The PDK used here is IHP SG13G2 with a modified .lib file: the timing, capacitance and power values were changed, while the .lef, .gds and wire RC files are unchanged. All results below are for the modified .lib, and differ from what the original PDK gives.

**src/rtl/sonar_distance_filter.sv**
```systemverilog
// Range/spike rejection and DEPTH-sample moving average for echo distance samples.
// The average is registered one edge after the accept that leaves the window full.
module sonar_distance_filter #(
    parameter int DW          = 32,
    parameter int DEPTH_LOG2  = 3,
    parameter int MIN_VALID   = 6,
    parameter int MAX_VALID   = 765,
    parameter int MAX_STEP    = 50,
    parameter int SPIKE_LIMIT = 3
) (
    input  logic                  clk,
    input  logic                  reset,
    input  logic                  sample_valid,
    input  logic [DW-1:0]         sample,
    input  logic                  clear,
    output logic [DW-1:0]         avg,
    output logic                  avg_valid,
    output logic                  filled,
    output logic [DEPTH_LOG2:0]   count,
    output logic                  rejected,
    output logic [15:0]           reject_count
);

    localparam int DEPTH = 1 << DEPTH_LOG2;
    localparam int SW    = DW + DEPTH_LOG2;
    localparam int SRW   = $clog2(SPIKE_LIMIT + 1);

    localparam logic [DW-1:0]       MIN_V     = DW'(MIN_VALID);
    localparam logic [DW-1:0]       MAX_V     = DW'(MAX_VALID);
    localparam logic [DW-1:0]       STEP_V    = DW'(MAX_STEP);
    localparam logic [SRW-1:0]      SPIKE_LIM = SRW'(SPIKE_LIMIT);
    localparam logic [DEPTH_LOG2:0] DEPTH_CNT = (DEPTH_LOG2 + 1)'(DEPTH);

    typedef enum logic {S_FILL, S_TRACK} state_t;

    state_t                r_state;
    logic [DW-1:0]         r_buf [DEPTH];
    logic [SW-1:0]         r_sum;
    logic [DEPTH_LOG2-1:0] r_wr_ptr;
    logic [DEPTH_LOG2:0]   r_count;
    logic [SRW-1:0]        r_spike_run;
    logic [DW-1:0]         r_avg;
    logic                  r_avg_valid;
    logic                  r_avg_pend;
    logic                  r_filled;
    logic                  r_rejected;
    logic [15:0]           r_reject_count;

    logic                  w_in_range;
    logic [DW-1:0]         w_diff;
    logic                  w_spike;
    logic                  w_force;
    logic                  w_accept;
    logic                  w_reject;
    logic                  w_flush;
    logic [DW-1:0]         w_old;
    logic [SW-1:0]         w_sum_next;
    logic [DEPTH_LOG2:0]   w_count_next;
    logic                  w_full_next;

    always_comb begin
        w_in_range   = (sample >= MIN_V) && (sample <= MAX_V);
        w_diff       = (sample > r_avg) ? (sample - r_avg) : (r_avg - sample);
        w_spike      = (r_state == S_TRACK) && (w_diff > STEP_V);
        w_force      = (r_spike_run >= SPIKE_LIM);
        w_accept     = sample_valid && w_in_range && (!w_spike || w_force);
        w_reject     = sample_valid && !w_accept;
        w_flush      = reset || clear;
        w_old        = r_buf[r_wr_ptr];
        w_sum_next   = r_sum - SW'(w_old) + SW'(sample);
        w_count_next = (r_count == DEPTH_CNT) ? r_count : r_count + 1'b1;
        w_full_next  = (w_count_next == DEPTH_CNT);
    end

    // NOTE: the window storage is cleared on flush because vacated slots must
    // read as zero for the running sum to stay exact while filling.
    always_ff @(posedge clk) begin
        if (w_flush) begin
            for (int i = 0; i < DEPTH; i++) r_buf[i] <= '0;
        end else if (w_accept) begin
            r_buf[r_wr_ptr] <= sample;
        end
    end

    always_ff @(posedge clk) begin
        if (w_flush) begin
            r_state     <= S_FILL;
            r_sum       <= '0;
            r_wr_ptr    <= '0;
            r_count     <= '0;
            r_spike_run <= '0;
            r_avg       <= '0;
            r_avg_valid <= 1'b0;
            r_avg_pend  <= 1'b0;
            r_filled    <= 1'b0;
            r_rejected  <= 1'b0;
        end else begin
            r_avg_valid <= r_avg_pend;
            r_avg_pend  <= 1'b0;
            r_rejected  <= w_reject;
            if (r_avg_pend) r_avg <= DW'(r_sum >> DEPTH_LOG2);
            if (w_accept) begin
                r_sum       <= w_sum_next;
                r_wr_ptr    <= r_wr_ptr + 1'b1;
                r_count     <= w_count_next;
                r_spike_run <= '0;
                r_avg_pend  <= w_full_next;
                if (r_state == S_FILL && w_full_next) begin
                    r_state  <= S_TRACK;
                    r_filled <= 1'b1;
                end
            end else if (w_reject && w_in_range) begin
                // In-range reject only happens for an unforced spike.
                r_spike_run <= r_spike_run + 1'b1;
            end
        end
    end

    always_ff @(posedge clk) begin
        if (reset) begin
            r_reject_count <= '0;
        end else if (!clear && w_reject && r_reject_count != 16'hFFFF) begin
            r_reject_count <= r_reject_count + 16'd1;
        end
    end

    assign avg          = r_avg;
    assign avg_valid    = r_avg_valid;
    assign filled       = r_filled;
    assign count        = r_count;
    assign rejected     = r_rejected;
    assign reject_count = r_reject_count;

endmodule

```
**config.mk**
```make
export PLATFORM = ihp-sg13g2
export DESIGN_NAME = sonar_distance_filter
export DESIGN_NICKNAME = d
export VERILOG_FILES = /design/src/rtl/sonar_distance_filter.sv
export SDC_FILE = /design/constraint.sdc
export NUM_CORES = 1
export LEC_CHECK = 0
export BUFFER_PORTS_ARGS = -buffer_cell sg13g2_buf_2
export CAP_MARGIN = 30
export CORE_ASPECT_RATIO = 0.7
export CORE_MARGIN = 25
export CORE_UTILIZATION = 63
export DETAILED_ROUTE_END_ITERATION = 10
export GPL_ROUTABILITY_DRIVEN = 0
export LIB_FILES = /design/modified/sg13g2_stdcell_typ_1p20V_25C.lib
export PLACE_DENSITY = 0.81
export SLEW_MARGIN = 15
export SYNTH_ARGS = -nofsm -noshare
export SYNTH_HDL_FRONTEND = slang
export SYNTH_SLANG_ARGS = --single-unit
```
**constraint.sdc**
```tcl
create_clock -name clk -period 4.09 [get_ports clk]
set_clock_uncertainty 0.05 [all_clocks]
set_input_delay 0.2045 -clock clk [delete_from_list [all_inputs] [get_ports clk]]
set_output_delay 0.2045 -clock clk [all_outputs]
set_load 0.05 [all_outputs]
```
**ihp-sg13g2_excerpts/config.mk**
```make
# From ihp-sg13g2/config.mk (excerpt)
# The design's config.mk overrides what is set with ?=.
export DONT_USE_CELLS += \
sg13g2_lgcp_1 \
sg13g2_sighold \
sg13g2_slgcp_1 \
sg13g2_dfrbp_2
export MIN_ROUTING_LAYER    ?= Metal2
export MAX_ROUTING_LAYER    ?= Metal5
```
**ihp-sg13g2_excerpts/tech.lef**
```lef
# From ihp-sg13g2/lef/sg13g2_tech.lef (excerpt)
LAYER Metal1
  TYPE ROUTING ;
  DIRECTION HORIZONTAL ;
  PITCH 0.42 ;
  WIDTH 0.16 ;
END Metal1
LAYER Metal2
  TYPE ROUTING ;
  DIRECTION VERTICAL ;
  PITCH 0.48 ;
  WIDTH 0.20 ;
END Metal2
LAYER Metal3
  TYPE ROUTING ;
  DIRECTION HORIZONTAL ;
  PITCH 0.42 ;
  WIDTH 0.20 ;
END Metal3
LAYER Metal4
  TYPE ROUTING ;
  DIRECTION VERTICAL ;
  PITCH 0.48 ;
  WIDTH 0.20 ;
END Metal4
LAYER Metal5
  TYPE ROUTING ;
  DIRECTION HORIZONTAL ;
  PITCH 0.42 ;
  WIDTH 0.20 ;
END Metal5
# From ihp-sg13g2/lef/sg13g2_stdcell.lef (excerpt)
SITE CoreSite
  CLASS CORE ;
  SIZE 0.48 BY 3.78 ;
END CoreSite
```
**ihp-sg13g2_excerpts/setRC.tcl**
```tcl
# From ihp-sg13g2/setRC.tcl (excerpt)
# Resistance in kohm and capacitance in pF, per um of wire. Final timing uses extracted values instead.
set_layer_rc -layer Metal2 -resistance 2.53519E-03 -capacitance 1.69121E-04
set_layer_rc -layer Metal3 -resistance 1.54329E-03 -capacitance 1.82832E-04
set_layer_rc -layer Metal4 -resistance 6.31424E-04 -capacitance 1.66454E-04
set_layer_rc -layer Metal5 -resistance 6.84051E-04 -capacitance 8.57431E-05
set_wire_rc -signal -resistance 2.07259E-03 -capacitance 1.73072E-04
set_wire_rc -clock -resistance 2.48603E-03 -capacitance 1.44812E-04
```
**ihp-sg13g2_excerpts/modified/cells.lib**
```liberty
/* modified .lib (not the original values) */
/* An excerpt, not the whole library; the values are the modified ones that the flow read. It holds,
   for a selection of cell families, the type with the most total area after synthesis of run 1. It
   also covers part of the worst setup path after synthesis of run 1. Delay tables are given for
   some arcs of that path, cut to the rows and columns near its slews and loads. Of an arc's
   conditions, only those that set its delay on the path are kept. The other tables are samples, cut
   to their first index points. Everything else is left out. */
/* /design/modified/sg13g2_stdcell_typ_1p20V_25C.lib (modified) */
library (sg13g2_stdcell_typ_1p20V_25C) {
  delay_model : table_lookup;
  capacitive_load_unit (1,pf);
  leakage_power_unit : "1pW";
  time_unit : "1ns";
  voltage_unit : "1V";
  input_threshold_pct_fall : 50;
  input_threshold_pct_rise : 50;
  nom_voltage : 1.2;
  output_threshold_pct_fall : 50;
  output_threshold_pct_rise : 50;
  slew_lower_threshold_pct_fall : 20;
  slew_lower_threshold_pct_rise : 20;
  slew_upper_threshold_pct_fall : 80;
  slew_upper_threshold_pct_rise : 80;
  power_lut_template (POWER_7x7ds1) {
    variable_1 : input_transition_time;
    variable_2 : total_output_net_capacitance;
  }
  lu_table_template (TIMING_DELAY_7x7ds1) {
    variable_1 : input_net_transition;
    variable_2 : total_output_net_capacitance;
  }
  power_lut_template (passive_POWER_7x1ds1) {
    variable_1 : input_transition_time;
  }
  cell (sg13g2_a21o_1) {
    area : 12.7008;
    pin (X) {
      direction : "output";
      function : "((A1*A2)+B1)";
      timing () {
        related_pin : "A1";
        timing_sense : positive_unate;
        timing_type : combinational;
        when : "!B1";
        cell_fall (TIMING_DELAY_7x7ds1) {
          index_1 ("0.0966, 0.174");
          index_2 ("0.001, 0.0234");
          values ( \
            "0.112161, 0.171332", \
            "0.130643, 0.191435" \
          );
        }
      }
    }
    pin (A1) {
      direction : "input";
      capacitance : 0.00203818;
      rise_capacitance : 0.00203248;
      fall_capacitance : 0.00204389;
    }
    pin (A2) {
      direction : "input";
      capacitance : 0.00210551;
      rise_capacitance : 0.00213854;
      fall_capacitance : 0.00207246;
    }
    pin (B1) {
      direction : "input";
      capacitance : 0.00197372;
      rise_capacitance : 0.00202197;
      fall_capacitance : 0.00192548;
    }
  }
  cell (sg13g2_a21oi_1) {
    area : 9.072;
    cell_leakage_power : 84.713;
    pin (Y) {
      direction : "output";
      function : "!((A1*A2)+B1)";
    }
    pin (A1) {
      direction : "input";
      capacitance : 0.00226044;
      rise_capacitance : 0.00223944;
      fall_capacitance : 0.00228144;
    }
    pin (A2) {
      direction : "input";
      capacitance : 0.00228712;
      rise_capacitance : 0.00232187;
      fall_capacitance : 0.00225237;
    }
    pin (B1) {
      direction : "input";
      capacitance : 0.00215872;
      rise_capacitance : 0.0022116;
      fall_capacitance : 0.00210584;
    }
  }
  cell (sg13g2_and2_1) {
    area : 9.072;
    cell_leakage_power : 86.6943;
    pin (X) {
      direction : "output";
      function : "(A*B)";
      timing () {
        related_pin : "B";
        timing_sense : positive_unate;
        timing_type : combinational;
        cell_rise (TIMING_DELAY_7x7ds1) {
          index_1 ("0.0186, 0.0966, 0.174");
          index_2 ("0.001, 0.0234, 0.039");
          values ( \
            "0.0623607, 0.122942, 0.161301", \
            "0.0895682, 0.150844, 0.189253", \
            "0.108117, 0.170447, 0.208906" \
          );
        }
      }
      internal_power () {
        related_pin : "B";
        rise_power (POWER_7x7ds1) {
          index_1 ("0.0186, 0.0966");
          index_2 ("0.001, 0.0234, 0.039");
          values ( \
            "0.00564186, 0.00593244, 0.00593414", \
            "0.00546386, 0.00572398, 0.00579354" \
          );
        }
      }
    }
    pin (A) {
      direction : "input";
      capacitance : 0.0019832;
      rise_capacitance : 0.00198461;
      fall_capacitance : 0.00198178;
    }
    pin (B) {
      direction : "input";
      capacitance : 0.00197817;
      rise_capacitance : 0.00201981;
      fall_capacitance : 0.00193654;
    }
  }
  cell (sg13g2_buf_1) {
    area : 7.2576;
    cell_leakage_power : 90.4599;
    pin (X) {
      direction : "output";
      function : "A";
    }
    pin (A) {
      direction : "input";
      capacitance : 0.00160701;
      rise_capacitance : 0.00162784;
      fall_capacitance : 0.00158618;
    }
  }
  cell (sg13g2_buf_16) {
    area : 45.36;
    pin (X) {
      direction : "output";
      function : "A";
      timing () {
        related_pin : "A";
        timing_sense : positive_unate;
        timing_type : combinational;
        cell_fall (TIMING_DELAY_7x7ds1) {
          index_1 ("0.0186, 0.0966");
          index_2 ("0.001, 0.3744");
          values ( \
            "0.0517608, 0.106239", \
            "0.0821287, 0.137668" \
          );
        }
      }
    }
    pin (A) {
      direction : "input";
      capacitance : 0.0121054;
      rise_capacitance : 0.0123084;
      fall_capacitance : 0.0119024;
    }
  }
  cell (sg13g2_dfrbpq_1) {
    area : 48.9888;
    cell_leakage_power : 454.359;
    pin (Q) {
      direction : "output";
      function : "IQ";
      timing () {
        related_pin : "CLK";
        timing_sense : non_unate;
        timing_type : rising_edge;
        cell_rise (TIMING_DELAY_7x7ds1) {
          index_1 ("0.0186, 0.0966");
          index_2 ("0.0234, 0.039, 0.0648");
          values ( \
            "0.228203, 0.272818, 0.346844", \
            "0.267493, 0.312228, 0.385885" \
          );
        }
      }
    }
    pin (CLK) {
      direction : "input";
      capacitance : 0.00271429;
      rise_capacitance : 0.00290996;
      fall_capacitance : 0.002486;
      internal_power () {
        rise_power (passive_POWER_7x1ds1) {
          index_1 ("0.0186, 0.0966");
          values ( \
            "0.0102735, 0.00991427" \
          );
        }
      }
    }
    pin (D) {
      direction : "input";
      capacitance : 0.00139123;
      rise_capacitance : 0.00138134;
      fall_capacitance : 0.00140113;
    }
    pin (RESET_B) {
      direction : "input";
      capacitance : 0.00498493;
      rise_capacitance : 0.00499466;
      fall_capacitance : 0.00497681;
    }
    ff (IQ,IQN) {
      clear : "RESET_B'";
      clocked_on : "CLK";
      next_state : "D";
    }
  }
  cell (sg13g2_inv_1) {
    area : 5.4432;
    cell_leakage_power : 61.7431;
    pin (Y) {
      direction : "output";
      function : "!(A)";
      timing () {
        related_pin : "A";
        timing_sense : negative_unate;
        timing_type : combinational;
        cell_rise (TIMING_DELAY_7x7ds1) {
          index_1 ("0.0186, 0.0966, 0.174");
          index_2 ("0.001, 0.0234");
          values ( \
            "0.0146009, 0.0602768", \
            "0.0282817, 0.0904391", \
            "0.0351161, 0.114331" \
          );
        }
      }
    }
    pin (A) {
      direction : "input";
      capacitance : 0.00232263;
      rise_capacitance : 0.00236455;
      fall_capacitance : 0.00228073;
    }
  }
  cell (sg13g2_mux2_1) {
    area : 18.144;
    pin (X) {
      direction : "output";
      function : "(!S*A0)+(S*A1)";
      timing () {
        related_pin : "S";
        timing_sense : negative_unate;
        timing_type : combinational;
        when : "(A0 * !A1)";
        cell_rise (TIMING_DELAY_7x7ds1) {
          index_1 ("0.0186, 0.0966, 0.174");
          index_2 ("0.001, 0.0234, 0.039");
          values ( \
            "0.112095, 0.17926, 0.221632", \
            "0.144397, 0.211663, 0.254049", \
            "0.164486, 0.231726, 0.274036" \
          );
        }
      }
    }
    pin (A0) {
      direction : "input";
      capacitance : 0.0020298;
      rise_capacitance : 0.0020608;
      fall_capacitance : 0.0019988;
    }
    pin (A1) {
      direction : "input";
      capacitance : 0.00210577;
      rise_capacitance : 0.00213664;
      fall_capacitance : 0.00207489;
    }
    pin (S) {
      direction : "input";
      capacitance : 0.00368673;
      rise_capacitance : 0.00372051;
      fall_capacitance : 0.00365294;
    }
  }
  cell (sg13g2_mux4_1) {
    area : 38.1024;
    cell_leakage_power : 488.224;
    pin (X) {
      direction : "output";
      function : "(A0*(!S0*!S1))+(A1*(S0*!S1))+(A2*(!S0*S1))+(A3*(S0*S1))";
      internal_power () {
        related_pin : "S1";
        rise_power (POWER_7x7ds1) {
          index_1 ("0.0186, 0.0966");
          index_2 ("0.001, 0.0234, 0.039");
          values ( \
            "0.00535426, 0.00556968, 0.00560259", \
            "0.00556551, 0.00582643, 0.00584357" \
          );
        }
      }
    }
    pin (A0) {
      direction : "input";
      capacitance : 0.00203115;
      rise_capacitance : 0.00206289;
      fall_capacitance : 0.00199941;
    }
    pin (A1) {
      direction : "input";
      capacitance : 0.00201461;
      rise_capacitance : 0.0020444;
      fall_capacitance : 0.00198483;
    }
    pin (A2) {
      direction : "input";
      capacitance : 0.00203017;
      rise_capacitance : 0.00206064;
      fall_capacitance : 0.00199969;
    }
    pin (A3) {
      direction : "input";
      capacitance : 0.00207525;
      rise_capacitance : 0.00210487;
      fall_capacitance : 0.00204562;
    }
    pin (S0) {
      direction : "input";
      capacitance : 0.00602161;
      rise_capacitance : 0.00717638;
      fall_capacitance : 0.00486684;
    }
    pin (S1) {
      direction : "input";
      capacitance : 0.00366318;
      rise_capacitance : 0.00370351;
      fall_capacitance : 0.00362284;
    }
  }
  cell (sg13g2_nand2_1) {
    area : 7.2576;
    cell_leakage_power : 46.31;
    pin (Y) {
      direction : "output";
      function : "!(A*B)";
    }
    pin (A) {
      direction : "input";
      capacitance : 0.0026262;
      rise_capacitance : 0.00266415;
      fall_capacitance : 0.00258824;
    }
    pin (B) {
      direction : "input";
      capacitance : 0.00271009;
      rise_capacitance : 0.00281739;
      fall_capacitance : 0.00260278;
    }
  }
  cell (sg13g2_nand3_1) {
    area : 9.072;
    pin (Y) {
      direction : "output";
      function : "!(A*B*C)";
      timing () {
        related_pin : "A";
        timing_sense : negative_unate;
        timing_type : combinational;
        cell_fall (TIMING_DELAY_7x7ds1) {
          index_1 ("0.0186, 0.0966");
          index_2 ("0.001, 0.0234");
          values ( \
            "0.0421724, 0.173033", \
            "0.0666438, 0.208398" \
          );
        }
      }
    }
    pin (A) {
      direction : "input";
      capacitance : 0.00262059;
      rise_capacitance : 0.00265332;
      fall_capacitance : 0.00258786;
    }
    pin (B) {
      direction : "input";
      capacitance : 0.00273864;
      rise_capacitance : 0.00283457;
      fall_capacitance : 0.0026427;
    }
    pin (C) {
      direction : "input";
      capacitance : 0.00271104;
      rise_capacitance : 0.00282123;
      fall_capacitance : 0.00260086;
    }
  }
  cell (sg13g2_nor2_1) {
    area : 7.2576;
    cell_leakage_power : 73.8019;
    pin (Y) {
      direction : "output";
      function : "!(A+B)";
    }
    pin (A) {
      direction : "input";
      capacitance : 0.00218929;
      rise_capacitance : 0.00216877;
      fall_capacitance : 0.00220981;
    }
    pin (B) {
      direction : "input";
      capacitance : 0.00210172;
      rise_capacitance : 0.00215479;
      fall_capacitance : 0.00204864;
    }
  }
  cell (sg13g2_nor4_2) {
    area : 21.7728;
    pin (Y) {
      direction : "output";
      function : "!(A+B+C+D)";
      timing () {
        related_pin : "D";
        timing_sense : negative_unate;
        timing_type : combinational;
        cell_rise (TIMING_DELAY_7x7ds1) {
          index_1 ("0.0186, 0.0966");
          index_2 ("0.001, 0.0468");
          values ( \
            "0.0678698, 0.370506", \
            "0.0943255, 0.398429" \
          );
        }
      }
    }
    pin (A) {
      direction : "input";
      capacitance : 0.00414639;
      rise_capacitance : 0.00409849;
      fall_capacitance : 0.00419429;
    }
    pin (B) {
      direction : "input";
      capacitance : 0.00411636;
      rise_capacitance : 0.00410386;
      fall_capacitance : 0.00412884;
    }
    pin (C) {
      direction : "input";
      capacitance : 0.00408388;
      rise_capacitance : 0.00410411;
      fall_capacitance : 0.00406366;
    }
    pin (D) {
      direction : "input";
      capacitance : 0.00398446;
      rise_capacitance : 0.00411745;
      fall_capacitance : 0.00385147;
    }
  }
  cell (sg13g2_o21ai_1) {
    area : 9.072;
    cell_leakage_power : 130.439;
    pin (Y) {
      direction : "output";
      function : "!((A1+A2)*B1)";
      timing () {
        related_pin : "A1";
        timing_sense : negative_unate;
        timing_type : combinational;
        cell_rise (TIMING_DELAY_7x7ds1) {
          index_1 ("0.0186, 0.0966, 0.174");
          index_2 ("0.001, 0.0234");
          values ( \
            "0.0561469, 0.187847", \
            "0.0800926, 0.215067", \
            "0.0956626, 0.238363" \
          );
        }
      }
    }
    pin (A1) {
      direction : "input";
      capacitance : 0.00242752;
      rise_capacitance : 0.00249421;
      fall_capacitance : 0.00236082;
    }
    pin (A2) {
      direction : "input";
      capacitance : 0.00240523;
      rise_capacitance : 0.00253983;
      fall_capacitance : 0.00227064;
    }
    pin (B1) {
      direction : "input";
      capacitance : 0.00231093;
      rise_capacitance : 0.00237573;
      fall_capacitance : 0.00224614;
    }
  }
  cell (sg13g2_or3_1) {
    area : 12.7008;
    cell_leakage_power : 81.6884;
    pin (X) {
      direction : "output";
      function : "(A+B+C)";
    }
    pin (A) {
      direction : "input";
      capacitance : 0.00233481;
      rise_capacitance : 0.00234433;
      fall_capacitance : 0.00232529;
    }
    pin (B) {
      direction : "input";
      capacitance : 0.00227487;
      rise_capacitance : 0.00230794;
      fall_capacitance : 0.00224179;
    }
    pin (C) {
      direction : "input";
      capacitance : 0.00216277;
      rise_capacitance : 0.00224945;
      fall_capacitance : 0.0020761;
    }
  }
  cell (sg13g2_or4_1) {
    area : 14.5152;
    pin (X) {
      direction : "output";
      function : "(A+B+C+D)";
      timing () {
        related_pin : "A";
        timing_sense : positive_unate;
        timing_type : combinational;
        cell_fall (TIMING_DELAY_7x7ds1) {
          index_1 ("0.0186, 0.0966, 0.174");
          index_2 ("0.001, 0.0234");
          values ( \
            "0.152786, 0.224099", \
            "0.174258, 0.245554", \
            "0.189747, 0.261556" \
          );
        }
      }
    }
    pin (A) {
      direction : "input";
      capacitance : 0.00232906;
      rise_capacitance : 0.00234092;
      fall_capacitance : 0.00231721;
    }
    pin (B) {
      direction : "input";
      capacitance : 0.00224744;
      rise_capacitance : 0.00227903;
      fall_capacitance : 0.00221585;
    }
    pin (C) {
      direction : "input";
      capacitance : 0.00221795;
      rise_capacitance : 0.00226383;
      fall_capacitance : 0.00217208;
    }
    pin (D) {
      direction : "input";
      capacitance : 0.00214406;
      rise_capacitance : 0.00223791;
      fall_capacitance : 0.00205021;
    }
  }
  cell (sg13g2_tiehi) {
    area : 7.2576;
    cell_leakage_power : 51.0982;
    pin (L_HI) {
      direction : "output";
      function : "1";
    }
  }
  cell (sg13g2_xnor2_1) {
    area : 14.5152;
    cell_leakage_power : 177.238;
    pin (Y) {
      direction : "output";
      function : "!(A^B)";
    }
    pin (A) {
      direction : "input";
      capacitance : 0.00579044;
      rise_capacitance : 0.00582463;
      fall_capacitance : 0.00575626;
    }
    pin (B) {
      direction : "input";
      capacitance : 0.00524096;
      rise_capacitance : 0.0052629;
      fall_capacitance : 0.00521902;
    }
  }
  cell (sg13g2_xor2_1) {
    area : 14.5152;
    pin (X) {
      direction : "output";
      function : "(A^B)";
      timing () {
        related_pin : "A";
        timing_sense : non_unate;
        timing_type : combinational;
        cell_fall (TIMING_DELAY_7x7ds1) {
          index_1 ("0.0186, 0.0966, 0.174");
          index_2 ("0.001, 0.0234, 0.039");
          values ( \
            "0.0486769, 0.152851, 0.223352", \
            "0.0806349, 0.193997, 0.26496", \
            "0.101561, 0.229536, 0.303397" \
          );
        }
      }
    }
    pin (A) {
      direction : "input";
      capacitance : 0.00591763;
      rise_capacitance : 0.00598806;
      fall_capacitance : 0.00584719;
    }
    pin (B) {
      direction : "input";
      capacitance : 0.00528968;
      rise_capacitance : 0.00537327;
      fall_capacitance : 0.00520608;
    }
  }
}
```
The following results are with the modified .lib, not the original.
* Word level (Yosys, flattened, before mapping) *
Memories as Yosys holds them, arrays and structs flattened. A register that Yosys moved wholly into a read port is not among the register bits.
Index checks and enable logic that the tools add are counted.

storage, ports and cells
  register bits after elaboration = 96
  bits in latches = 0
  memory bits (writable) = 256
  ROM bits = 0
  bits of input ports = 36
  output and inout bits = 55
  logic and storage cells = 59
  memories kept = 1

memories
  memory  words  width  rd ports  clocked after Yosys merged registers in  write ports  RTL line  RTL
  r_buf   8      32     1         1                                        8            37        logic [DW-1:0] r_buf [DEPTH];

cells by class
  $add $sub $neg = 8
  multiply operators = 0
  div/mod/pow operators = 0
  $lt $le $gt $ge = 5
  equality and inequality tests = 3
  shifts and indexed selects = 0
  muxes and demuxes = 12
  bitwise logic cells = 2
  reductions and logical operators = 18

operators by type and width
  operator                                                            count
  two-way mux 32 bit                                                  2
  subtractor 32 bit                                                   2
  adder 35 x 32 -> 35 bit                                             1
  subtractor 35 x 32 -> 35 bit                                        1
  greater-or-equal comparator 32 x 3 -> 1 bit, second input constant  1
  > comparator 32 bit                                                 1
  > comparator 32 x 6 -> 1 bit, second input constant                 1
  less-or-equal comparator 32 x 10 -> 1 bit, second input constant    1
  OR reduction 32 bit                                                 1
  adder 16 x 1 -> 16 bit, second input constant                       1
  inequality test 16 bit, second input constant                       1
  logical AND 1 bit                                                   9
  two-way mux 3 bit                                                   3
  == test 4 bit, second input constant                                2
  two-way mux 1 bit                                                   6
  adder 4 x 1 -> 4 bit, second input constant                         1
  two-way mux 4 bit                                                   1
  OR reduction 2 bit                                                  2
  adder 3 x 1 -> 3 bit, second input constant                         1
  logical NOT 1 bit                                                   3
  adder 2 x 1 -> 2 bit, second input constant                         1
  greater-or-equal comparator 2 bit, second input constant            1
  logical OR 1 bit                                                    2
  NOT 1 bit                                                           2
  AND reduction 2 bit                                                 1

* Logic depth before layout (Yosys ltp) *
Gate-level depths: netlist of run 1.

  word-level depth = 12
  mapped depth = 29
  depth with buffers taken out = 17

* Least setup slack after synthesis of run 1 *
Ideal clock, no wire load.

  path type = flip-flop to flip-flop
  from = reg r_avg[23], in the netlist avg[23]
  to = mem r_buf[4][2]
  library setup time = 119 ps
  data arrival time = 2934 ps
  data required time = 3921 ps
  path slack = 987 ps
  cell stages (with the launch flop) = 27
  path buffers = 9
  clock period less this slack = 3103 ps
  cell sequence = dfrbpq_1 > buf_8 > xor2_1 > nor2_2 > buf_8 > nand3_1 > or4_1 > buf_4 > or3_1 > buf_2 > nor3_2 > a21o_1 > buf_8 > mux2_1 > a221oi_1 > xnor2_1 > nand4_1 > nor4_2 > nand4_1 > a21o_1 > buf_4 > buf_16 > or4_1 > buf_4 > buf_8 > mux2_1 > and2_1

RTL lines
  element                 RTL line  RTL
  start, declared         42        logic [DW-1:0] r_avg;
  start signal, assigned  101       if (r_avg_pend) r_avg <= DW'(r_sum >> DEPTH_LOG2);
  end, declared           37

* The excerpt's cells in the synthesized netlist of run 1 *
cells by type
  cell                           count  area (sq um)
  dfrbpq_1                       355    17391.0
  and2_1                         264    2395.0
  mux4_1                         61     2324.2
  a21oi_1                        245    2222.6
  mux2_1                         105    1905.1
  buf_1                          244    1770.9
  xnor2_1                        112    1625.7
  nand2_1                        218    1582.2
  nor2_1                         215    1560.4
  o21ai_1                        137    1242.9
  xor2_1                         47     682.2
  inv_1                          124    675.0
  a21o_1                         38     482.6
  nand3_1                        48     435.5
  or3_1                          30     381.0
  nor4_2                         8      174.2
  or4_1                          11     159.7
  buf_16                         1      45.4
  tiehi                          1      7.3
  types not in the excerpt (20)  526    5814.2
  all cells                      2790   42877.0

* Slew, load and delay along the worst setup path after synthesis of run 1 *
Ideal clock, no wire load.

start of the path
  path type = flip-flop to flip-flop
  clock arrival at the launching flip-flop = 0.0000 ns

arc by arc
  cell           timing arc  transitions  slew at the input (ns)  output load (pF)  cell delay (ns)
  dfrbpq_1       CLK->Q      rise->rise   0.0000                  0.0562            0.3128
  buf_8          A->X        rise->rise   0.2415                  0.0186            0.1157
  xor2_1         A->X        rise->fall   0.0274                  0.0192            0.1377
  nor2_2         A->Y        fall->rise   0.1401                  0.0062            0.0960
  buf_8          A->X        rise->rise   0.0612                  0.0119            0.0663
  nand3_1        A->Y        rise->fall   0.0177                  0.0068            0.0761
  or4_1          A->X        fall->fall   0.0788                  0.0025            0.1742
  buf_4          A->X        fall->fall   0.0335                  0.0109            0.0627
  or3_1          A->X        fall->fall   0.0198                  0.0018            0.1116
  buf_2          A->X        fall->fall   0.0256                  0.0086            0.0611
  nor3_2         B->Y        fall->rise   0.0222                  0.0045            0.0886
  a21o_1         A2->X       rise->rise   0.0781                  0.0062            0.1163
  (+3 left out)  n/a         n/a          n/a                     n/a               n/a
  xnor2_1        B->Y        rise->rise   0.1243                  0.0028            0.1250
  nand4_1        D->Y        rise->fall   0.0784                  0.0038            0.1207
  nor4_2         D->Y        fall->rise   0.0829                  0.0028            0.1019
  nand4_1        D->Y        rise->fall   0.1011                  0.0046            0.1338
  a21o_1         A1->X       fall->fall   0.0984                  0.0025            0.1166
  buf_4          A->X        fall->fall   0.0243                  0.0196            0.0640
  buf_16         A->X        fall->fall   0.0247                  0.0259            0.0578
  or4_1          D->X        fall->fall   0.0173                  0.0025            0.1198
  buf_4          A->X        fall->fall   0.0333                  0.0079            0.0609
  buf_8          A->X        fall->fall   0.0180                  0.0365            0.0617
  mux2_1         S->X        fall->rise   0.0239                  0.0020            0.1173
  and2_1         B->X        rise->rise   0.0278                  0.0014            0.0666

at the end point
  data arrival time = 2.9338 ns
  data required time = 3.9211 ns
  path slack = 0.9873 ns

The following results are with the modified .lib, not the original.
==> run summary, run 1 <==
Hold Path Origin: reset
leading cell types by total area after synthesis: sg13g2_dfrbpq_1 (41%), sg13g2_and2_1 (5.6%), sg13g2_mux4_1 (5.4%), sg13g2_a21oi_1 (5.2%), sg13g2_mux2_1 (4.4%)
type of the setup path with the least slack: register to register
core area: 67020 sq um
TritonCTS Buffers: 54
share of layout cells above drive strength 1: 0.05711
post-synthesis register bit count: 355
final cell count without fillers: 3082
result of the run: finished, final reports clean
internal power summed over all cells: 7308 uW
Synth Cell Area: 42880 sq um
# clock sinks: 355
fraction of the yosys area taken by sequential cells: 0.4056
Sw Ratio: 0.1443
period utilisation layout: 0.9443
Final Power: 8542 uW
total of hold buffers inserted after clock tree synthesis: 0
y dimension of the die: 268.3 um
boundary pin count: 91
CP Data Required Time: 4.11 ns
r2r startpoint: avg[23]
routed wire length per instance: 28.43 um
top-area cell type share of the netlist area: 0.4056
clock latency reported for the late side of the worst-skew pair: 0.20 ns
worst hold margin: 0.08784 ns
Row Count: 57
H-tree levels: 3
area growth from synthesis to layout: 8.594%
number of placed instances with taps included: 3013
delay-heaviest family, CP: simple AND/OR/NAND/NOR gates
min-delay worst type: primary input to register
count of cell types in the netlist: 39
Peak Freq: 258.9 MHz
count of inserted antenna diode cells: 0
grt ovf: 0
clock power share: 0.434
Arrival @ worst endpoint: 3.88 ns
net switching component of the power: 1232 uW
first-pass iteration count of the detailed router: 5
gr usage total: 0.1136
floorplan die width: 361.8 um
Clk pin slew, worst setup/hold paths: 0.02 ns
Final Slew Violations: 0
Final Critical Period: 3.862 ns
num tapcells: 0
maximum number of buffers from clock root to sink: 3
worst-case register-to-register setup slack: 0.23 ns
max-fanout violation count: 0
worst r2r dst: r_buf[2][2]
ordered list of cells on the worst path: xor2_1 > buf_2 > nor2_2 > nand3_1 > or4_1 > or3_1 > nor3_2 > a21o_1 > buf_1 > mux2_1 > a221oi_1 > xnor2_1 > nand4_1 > nor4_2 > nand4_1 > buf_1 > a21o_1 > buf_1 > nor4_2 > buf_1 > buf_1 > buf_1 > nand2_1 > a21oi_1
max-cap violations: 0
transition time at the pin with the least slew margin: 0.4787 ns
static leakage power: 1.332 uW
endpoint class of the critical path: register
cell with the most instances on the worst path: sg13g2_buf_1
DR vias: 19546
Total Neg Setup Slack: 0 ns
number of design rule violations left after detail routing: 0
relative contribution of combinational cells to total power: 0.052
Seq pwr share: 0.513
buffer cell driving the clock tree root: sg13g2_buf_16
first-pass GRT wire length: 133700 um
cell count of the worst reg-to-reg path: 24
number of DRC violations after detailed-routing iteration 0: 1263
Starting Density: 0.6398
antenna violation net count after detailed routing: 0
post-detail-place hpwl: 68970 um
cell accounting for the most synthesized area: sg13g2_dfrbpq_1
Final Hold Vio Count: 0
stage delay of the slowest cell on the critical path: 0.23 ns
startpoint kind of the worst setup timing path: register
number of nets in the layout: 3116
synthesized netlist cell count: 2790
count of buffers from port buffering: 90
Crit-path slowest cell: sg13g2_dfrbpq_1
average instance area after synthesis: 15.37 sq um
yosys synthesis warning count: 1
top flip-flop cell by instance count after synthesis: sg13g2_dfrbpq_1
clock tree from TritonCTS: built
die area: 97060 sq um
unrepaired setup endpoints after global routing: false
max_slew headroom: 0.8091
Vias/cell: 6.342
number of antenna violations at the first check in global routing: 0
via count of the first global-routing pass: 19314
worst hold path endpoint: reject_count[13]
pin count of the biggest net entering global routing: 9
power density relative to cell area: 183.4 nW/um^2
Max Fanout on Critical Path: 8
Setup violations, final: 0
crit path buf inv count: 7
routed wire length: 87610 um
Hold Path Cell Cnt: 2
VDD IR-drop max: 0.006161 V
layout make-up:
type	count	area [sq um]
Fill cell	3094	20450
Inverter	125	682.2
Sequential cell	355	17390
Tie cell	355	2576
Clock buffer	58	2631
Multi-Input combinational cell	1928	21220
Timing Repair Buffer	261	2067
through the flow:
stage	setup slack (ns)	utilization	instance area [sq um]
4_1_cts	0.2504	0.6933	46460
2_1_floorplan	0.9873	-	45450
3_5_place_dp	0.2386	0.6540	43830
5_1_grt	0.003090	0.6948	46560
3_3_place_gp	0.3894	0.6540	43830
6_report	0.2277	0.6948	46560
flip-flops by register name, indices dropped and copies added (netlist names), named ones only:
name          flops
reject_count     16
r_wr_ptr          3
rejected          1
avg_valid         1
filled            1
r_avg_pend        1
r_spike_run       2
r_buf           256
count             4
r_sum            35
avg              32
cell families (layout without fill, tap and decap cells):
logic type | Yosys count | after routing | share of synthesized area
DFF | 355 | 355 | 0.4056
muxes | 166 | 166 | 0.09864
other | 1 | 355 | 0.0001693
AOI/OAI and AO/OA | 487 | 487 | 0.1126
and+or+nand+nor | 1116 | 1116 | 0.2293
buffers and inverters | 506 | 444 | 0.09987
xor gates and xnor gates | 159 | 159 | 0.05383
power groups by stage:
stage,Sequential (uW),Clock (uW),Combinational [uW]
2_1_floorplan,4410,0,353
3_3_place_gp,4410,0,409
3_5_place_dp,4410,0,421
4_1_cts,4380,3710,424
5_1_grt,4380,3840,490
6_report,4380,3710,447
cells in the final DEF (no fill, tap or decap), types with 112 or more instances in the layout:
cell	netlist	routed
sg13g2_a21oi_1	245	245
sg13g2_and2_1	264	264
sg13g2_buf_1	244	166
sg13g2_dfrbpq_1	355	355
sg13g2_inv_1	124	124
sg13g2_nand2_1	218	218
sg13g2_nand2b_1	117	117
sg13g2_nor2_1	215	213
sg13g2_o21ai_1	137	137
sg13g2_tiehi	1	355
sg13g2_xnor2_1	112	112
how the worst max path moves through the flow:
stage	from	to	slack, ns	depth (start not counted)
CTS	avg[20]	r_buf[2][2]	0.25	23
finish	avg[23]	r_buf[2][2]	0.23	24
global placement	sample[20]	r_buf[4][22]	0.39	23
global route	avg[23]	r_buf[2][2]	0.003	25
floorplan	avg[23]	r_buf[4][2]	0.99	26
detailed placement	sample[20]	r_buf[2][4]	0.24	24
cell usage after synthesis, types with 48 or more instances:
master,number
sg13g2_nand3_1,48
sg13g2_dfrbpq_1,355
sg13g2_nand2_1,218
sg13g2_nand2b_1,117
sg13g2_buf_2,75
sg13g2_nor2_1,215
sg13g2_o21ai_1,137
sg13g2_mux4_1,61
sg13g2_nor2b_1,60
sg13g2_xnor2_1,112
sg13g2_and2_1,264
sg13g2_inv_1,124
sg13g2_buf_1,244
sg13g2_a21oi_1,245
sg13g2_mux2_1,105
timing repair:
item                                   in CTS  in global routing
setup buffers                               0                 11
setup endpoints to repair                   0                 75
gates resized for setup                     0                  4
endpoints found under the hold margin       0                  0
routing by layer:
layer / GRT usage / vias up / wire [um]
Metal4: 0.005107 / 15 / 4567
Metal1: - / 9758 / -
Metal2: 0.2632 / 8963 / 42300
Metal5: 0.0001394 / - / 76
Metal3: 0.1931 / 810 / 40660
(Power assumes the default switching activity.)
==> run 2, diff against run 1 <==
CELL_PAD_IN_SITES_DETAIL_PLACEMENT = 0   (was not set)
CELL_PAD_IN_SITES_GLOBAL_PLACEMENT = 1   (was not set)
CORE_UTILIZATION = 51   (was 63)
The following results are with the modified .lib, not the original.
==> run 2 against run 1 <==
Cell count up 0.55%. Critical path type unchanged. Routed wire length up 1.8%. Sequential share of layout area down 0.12 points. Core utilization down 13 points. Combinational power about the same. Sequential power about the same. Worst setup slack better by 0.14 ns.
==> run summary, run 2 (synthesized netlist as in run 1, its figures left out) <==
first-pass GRT wire length: 135500 um (+1.4%)
static leakage power: 2.138 uW (+60%)
number of fillers in the final layout: 4489 (+45%)
Hold Path Cell Cnt: 4 (+2)
Clk pin slew, worst setup/hold paths: 0.02 ns (about the same)
clock latency reported for the late side of the worst-skew pair: 0.21 ns (about the same)
most frequent cells in the layout: sg13g2_dfrbpq_1 (355), sg13g2_tiehi (355), sg13g2_and2_1 (264)
routed wire length: 89160 um (+1.8%)
period utilisation layout: 0.9093 (-0.03498)
worst r2r dst: r_buf[0][5]
Crit-path slowest cell: sg13g2_dfrbpq_1
Row Count: 63 (+11%)
power density relative to cell area: 183.3 nW/um^2 (about the same)
via count of the first global-routing pass: 19462 (+0.77%)
number of antenna violations at the first check in global routing: 0 (unchanged)
number of nets in the layout: 3133 (+0.55%)
gr usage total: 0.09787 (-0.01577)
min-delay worst type: primary input to register
number of placed instances with taps included: 3029 (+0.53%)
Worst Slack Setup Final: 0.3708 ns (+0.1431 ns)
area occupied by registers: 17390 sq um (unchanged)
max-cap violations: 0 (unchanged)
worst slack after detailed placement: 0.1918 ns (-0.04686 ns)
first-pass iteration count of the detailed router: 5 (unchanged)
core area: 82420 sq um (+23%)
clock tree from TritonCTS: built
top register by number of flip-flops: r_buf
cell count of the worst reg-to-reg path: 24 (unchanged)
Final Critical Period: 3.719 ns (-0.1431 ns)
y dimension of the die: 292.6 um (+9.1%)
worst-case register-to-register setup slack: 0.37 ns (+0.14 ns)
share of layout cells above drive strength 1: 0.05873 (+0.001623)
buffer cell driving the clock tree root: sg13g2_buf_16
die area: 116000 sq um (+20%)
endpoint class of the critical path: register
number of design rule violations left after detail routing: 0 (unchanged)
Vias/cell: 6.084 (-4.1%)
count of inserted antenna diode cells: 0 (unchanged)
final cell count without fillers: 3099 (+0.55%)
Starting Density: 0.5203 (-0.1195)
max_slew headroom: 0.7905 (-0.01856)
startpoint kind of the worst setup timing path: register
VDD IR-drop max: 0.004279 V (-31%)
TritonCTS Buffers: 54 (unchanged)
transition time at the pin with the least slew margin: 0.5253 ns (+0.04654 ns)
cell with the most instances on the worst path: sg13g2_buf_1
floorplan die width: 396.6 um (+9.6%)
ordered list of cells on the worst path: xor2_1 > nor2_1 > nor2b_2 > nand2_1 > a221oi_1 > or3_1 > a21oi_2 > buf_1 > buf_1 > mux2_1 > o21ai_1 > a221oi_1 > xnor2_1 > nor4_2 > nand4_1 > buf_1 > a21o_1 > buf_1 > buf_1 > nor4_2 > buf_1 > buf_1 > nand2b_1 > a21oi_1
stage delay of the slowest cell on the critical path: 0.24 ns (about the same)
num tapcells: 0 (unchanged)
max-fanout violation count: 0 (unchanged)
Total Neg Setup Slack: 0 ns (unchanged)
Max Fanout on Critical Path: 8 (unchanged)
CP Data Required Time: 4.11 ns (about the same)
type of the setup path with the least slack: register to register
Final Power: 8563 uW (+0.25%)
Hold Path Origin: reset
Setup violations, final: 0 (unchanged)
worst hold path endpoint: reject_count[14]
antenna violation net count after detailed routing: 0 (unchanged)
Final Hold Vio Count: 0 (unchanged)
routed wire length per instance: 28.77 um (+1.2%)
number of DRC violations after detailed-routing iteration 0: 1147 (-9.2%)
grt ovf: 0 (unchanged)
number of flip-flops in the largest register: 256 (unchanged)
DR vias: 18855 (-3.5%)
pin count of the biggest net entering global routing: 9 (unchanged)
worst hold margin: 0.1121 ns (+0.02430 ns)
post-detail-place hpwl: 71760 um (+4.0%)
total area of multi-input combinational cells: 21230 sq um (about the same)
unrepaired setup endpoints after global routing: false
Peak Freq: 268.9 MHz (+3.8%)
boundary pin count: 91 (unchanged)
# clock sinks: 355 (unchanged)
Final Slew Violations: 0 (unchanged)
Arrival @ worst endpoint: 3.74 ns (-0.14 ns)
result of the run: finished, final reports clean
H-tree levels: 3 (unchanged)
maximum number of buffers from clock root to sink: 3 (unchanged)
r2r startpoint: avg[10]
area growth from synthesis to layout: 8.937%
count of buffers from port buffering: 90 (unchanged)
[run 2: changes by cell type in the layout (fill, tap and decap cells not counted)]
| cell | change |
|---|---|
| sg13g2_buf_1 | +13 |
| sg13g2_nor2b_1 | -1 |
| sg13g2_nor2_2 | -1 |
| sg13g2_nor4_2 | +1 |
| sg13g2_nor4_1 | -1 |
| sg13g2_nor2_1 | +1 |
| sg13g2_nor2b_2 | +1 |
| sg13g2_buf_2 | +4 |
| sg13g2_a21oi_2 | +1 |
| sg13g2_a21oi_1 | -1 |
[run 2: cell type report]
class / count / area share
multi-input cells: 1928 / 0.4546
flip-flops and latches: 355 / 0.3723
clock buffers: 58 / 0.05632
tie cells: 355 / 0.05516
repair buffers: 278 / 0.04704
inverters: 125 / 0.01461
[run 2: where the power goes]
part / switching, uW / internal [uW] / total, uW
clock network: 961 / 2770 / 3730
logic: 289 / 162 / 450
registers: 0.960 / 4380 / 4380
total: 1250 / 7310 / 8560
[run 2: stage by stage]
| stage | utilization | cell area [sq um] |
|---|---|---|
| floorplan | - | 45450 |
| global placement | 0.5333 | 43950 |
| detailed placement | 0.5333 | 43950 |
| CTS | 0.5652 | 46580 |
| global route | 0.5668 | 46710 |
| finish | 0.5668 | 46710 |
[run 2: critical path, delay by kind of cell, from the launching register on]
family / cells / cell delay (ns)
flip-flops: 1 / 0.24
AND/OR/NAND/NOR: 8 / 1.20
buffers and inverters: 7 / 0.84
XOR/XNOR: 2 / 0.32
AO/OA/AOI/OAI: 6 / 0.78
multiplexers: 1 / 0.14
[run 2: worst max-delay path by stage]
| stage | start | end | slack, ns | cells after the start |
|---|---|---|---|---|
| 4_1_cts | avg[23] | r_buf[0][5] | 0.16 | 24 |
| 3_5_place_dp | avg[23] | r_buf[0][5] | 0.19 | 24 |
| 2_1_floorplan | avg[23] | r_buf[4][2] | 0.99 | 26 |
| 3_3_place_gp | sample[20] | r_buf[4][23] | 0.32 | 24 |
| 6_report | avg[10] | r_buf[0][5] | 0.37 | 24 |
| 5_1_grt | avg[23] | r_buf[0][5] | 0.04 | 24 |
[run 2: what timing repair did]
| item | CTS | global route |
|---|---|---|
| endpoints found under the hold margin | 0 | 0 |
| setup buffers | 0 | 12 |
| endpoints found under the setup margin | 0 | 220 |
| gates resized for setup | 0 | 5 |
| hold buffers | 0 | 0 |
[run 2: routing by layer]
metal	GRT usage	wire, um
Metal5	0	32
Metal4	0.001598	2450
Metal3	0.1771	43800
Metal2	0.2163	42870
==> run 3, diff against run 2 <==
PLACE_DENSITY = not set   (was 0.81)
PLACE_DENSITY_LB_ADDON = 0.2   (was not set)
The following results are with the modified .lib, not the original.
==> run 3 against run 2 <==
Cell count shrank 0.26%. Critical path depth did not move. Maximum frequency decreased by 0.63%. Sequential power is essentially flat. Clock power decreased by 1%. Global-route usage down 0.096 points. Non-clock buffer count shrank 9. Total power fell by 0.56%. Combinational power about the same. Critical path type unchanged. Largest power group unchanged.
==> run summary, run 3 (synthesized netlist as in run 1, its figures left out) <==
clock latency reported for the late side of the worst-skew pair: 0.20 ns (about the same)
r2r startpoint: avg[23]
top register by number of flip-flops: r_buf
type of the setup path with the least slack: register to register
final cell count without fillers: 3091 (-0.26%)
num tapcells: 0 (unchanged)
VDD IR-drop max: 0.003700 V (-14%)
number of antenna violations at the first check in global routing: 0 (unchanged)
count of buffers from port buffering: 90 (unchanged)
number of design rule violations left after detail routing: 0 (unchanged)
most frequent cells in the layout: sg13g2_dfrbpq_1 (355), sg13g2_tiehi (355), sg13g2_and2_1 (264)
Vias/cell: 6.114 (+0.48%)
count of inserted antenna diode cells: 0 (unchanged)
buffer cell driving the clock tree root: sg13g2_buf_16
total of hold buffers inserted after clock tree synthesis: 0 (unchanged)
Worst Setup SP: avg[23]
maximum number of buffers from clock root to sink: 3 (unchanged)
max_slew headroom: 0.8072 (+0.01671)
area occupied by registers: 17390 sq um (unchanged)
Layout Cell Area excl Fill: 46610 sq um (-0.21%)
cell count of the worst reg-to-reg path: 24 (unchanged)
antenna violation net count after detailed routing: 0 (unchanged)
worst r2r dst: r_buf[1][0]
Arrival @ worst endpoint: 3.77 ns (+0.03 ns)
Max Fanout on Critical Path: 8 (unchanged)
routed wire length per instance: 28.68 um (-0.32%)
Clk pin slew, worst setup/hold paths: 0.02 ns (about the same)
boundary pin count: 91 (unchanged)
grt ovf: 0 (unchanged)
period utilisation layout: 0.9152 (+0.005807)
H-tree levels: 3 (unchanged)
routed wire length: 88650 um (-0.58%)
core area: 82420 sq um (unchanged)
y dimension of the die: 292.6 um (unchanged)
result of the run: finished, final reports clean
die area: 116000 sq um (unchanged)
area growth from synthesis to layout: 8.704%
GRT Metal2 Usage: 0.2098 (-0.006501)
transition time at the pin with the least slew margin: 0.4834 ns (-0.04191 ns)
max-fanout violation count: 0 (unchanged)
CP Data Required Time: 4.12 ns (about the same)
Setup violations, final: 0 (unchanged)
unrepaired setup endpoints after global routing: false
floorplan die width: 396.6 um (unchanged)
endpoint of the worst setup timing path: r_buf[1][0]
number of flip-flops in the largest register: 256 (unchanged)
number of DRC violations after detailed-routing iteration 0: 971 (-15%)
cell area reported after detailed placement: 43940 sq um (about the same)
Metal3 track utilization from global routing: 0.1781 (+0.001001)
Row Count: 63 (unchanged)
worst-case register-to-register setup slack: 0.35 ns (-0.02 ns)
Final Critical Period: 3.743 ns (+0.02375 ns)
number of fillers in the final layout: 4487 (-0.045%)
Metal4 track demand over resource in global routing: 0.002470 (+0.0008716)
Final Hold Vio Count: 0 (unchanged)
static leakage power: 2.144 uW (+0.27%)
DR vias: 18897 (+0.22%)
Final Power: 8516 uW (-0.56%)
number of nets in the layout: 3124 (-0.29%)
max-cap violations: 0 (unchanged)
power density relative to cell area: 182.7 nW/um^2 (-0.34%)
startpoint kind of the worst setup timing path: register
number of placed instances with taps included: 3026 (-0.099%)
min-delay worst type: primary input to register
via count of the first global-routing pass: 19194 (-1.4%)
total area of multi-input combinational cells: 21200 sq um (-0.15%)
share of layout cells above drive strength 1: 0.05920 (+0.0004755)
Starting Density: 0.5203 (unchanged)
first-pass iteration count of the detailed router: 5 (unchanged)
endpoint class of the critical path: register
Peak Freq: 267.2 MHz (-0.63%)
gr usage total: 0.09691 (-0.0009635)
Total Neg Setup Slack: 0 ns (unchanged)
layer with the highest usage: Metal2
TritonCTS Buffers: 54 (unchanged)
pin count of the biggest net entering global routing: 9 (unchanged)
Final Slew Violations: 0 (unchanged)
# clock sinks: 355 (unchanged)
post-detail-place hpwl: 71750 um (about the same)
first-pass GRT wire length: 133500 um (-1.5%)
clock tree from TritonCTS: built
-- run 3: cell types whose count changed in the layout (fill, tap and decap cells not counted), sizes merged --
cell / before / now
inv: 125 / 126
buf: 336 / 327
-- run 3: through the flow --
| step | utilization | setup WS (ns) | hold slack [ns] |
|---|---|---|---|
| after CTS | 0.5649 | 0.1224 | 0.03907 |
| final | 0.5656 | 0.3470 | 0.06994 |
| after detailed placement | 0.5331 | 0.1092 | 0.2071 |
| after floorplan | - | 0.9873 | 0.1974 |
| after global routing | 0.5656 | 0.02926 | 0.03566 |
| after global placement | 0.5331 | 0.2450 | 0.2058 |
-- run 3: layout make-up --
type / instances / share of cell area
Multi-Input combinational cell: 1928 / 0.4549
Sequential cell: 355 / 0.3731
Clock buffer: 58 / 0.05598
Tie cell: 355 / 0.05528
Timing Repair Buffer: 269 / 0.04590
Inverter: 125 / 0.01464
Clock inverter: 1 / 0.0002336
-- run 3: how the worst min path moves through the flow --
stage / from / end / slack, ns / cells after the start
floorplan: r_buf[1][10] / r_buf[1][10] / 0.20 / 1
global placement: r_buf[6][28] / r_buf[6][28] / 0.21 / 1
detailed placement: r_buf[1][16] / r_buf[1][16] / 0.21 / 1
CTS: reset / reject_count[15] / 0.04 / 2
global route: reset / reject_count[15] / 0.04 / 2
finish: reset / reject_count[15] / 0.07 / 2
-- run 3: report_power, final --
group | internal, uW | total [uW] | switching, uW
logic | 159 | 447 | 288
registers | 4380 | 4380 | 0.945
clock network | 2740 | 3680 | 938
total | 7290 | 8520 | 1230
-- run 3: layer usage --
metal   part of all wire  vias up  routed length [um]
Metal1                 -     9749                   -
Metal2              0.47     8662               41830
Metal3              0.50      484               44060
Metal4             0.031        2                2740
Metal5           0.00024        -                  21
-- run 3: critical path, cell delays in order, from the launching register on --
cell and delay [ns]:
sg13g2_dfrbpq_1 0.23, sg13g2_xor2_1 0.13, sg13g2_buf_2 0.10, sg13g2_nor2_2 0.10, sg13g2_nand3_1 0.16, sg13g2_or4_1 0.24
sg13g2_or3_1 0.15, sg13g2_nor3_2 0.10, sg13g2_a21oi_1 0.16, sg13g2_buf_2 0.12, sg13g2_o21ai_1 0.15, sg13g2_a22oi_1 0.10
sg13g2_a221oi_1 0.16, sg13g2_xnor2_1 0.10, sg13g2_nor4_1 0.31, sg13g2_nand4_1 0.15, sg13g2_buf_2 0.09, sg13g2_a21o_1 0.17
sg13g2_buf_1 0.13, sg13g2_buf_1 0.09, sg13g2_nor4_2 0.11, sg13g2_buf_1 0.19, sg13g2_buf_1 0.16, sg13g2_nand2b_1 0.09
sg13g2_a21oi_1 0.06
-- run 3: what timing repair did --
action,CTS,global route
gates resized for setup,0,1
endpoints found under the setup margin,0,119
setup buffers,0,6
endpoints found under the hold margin,0,0
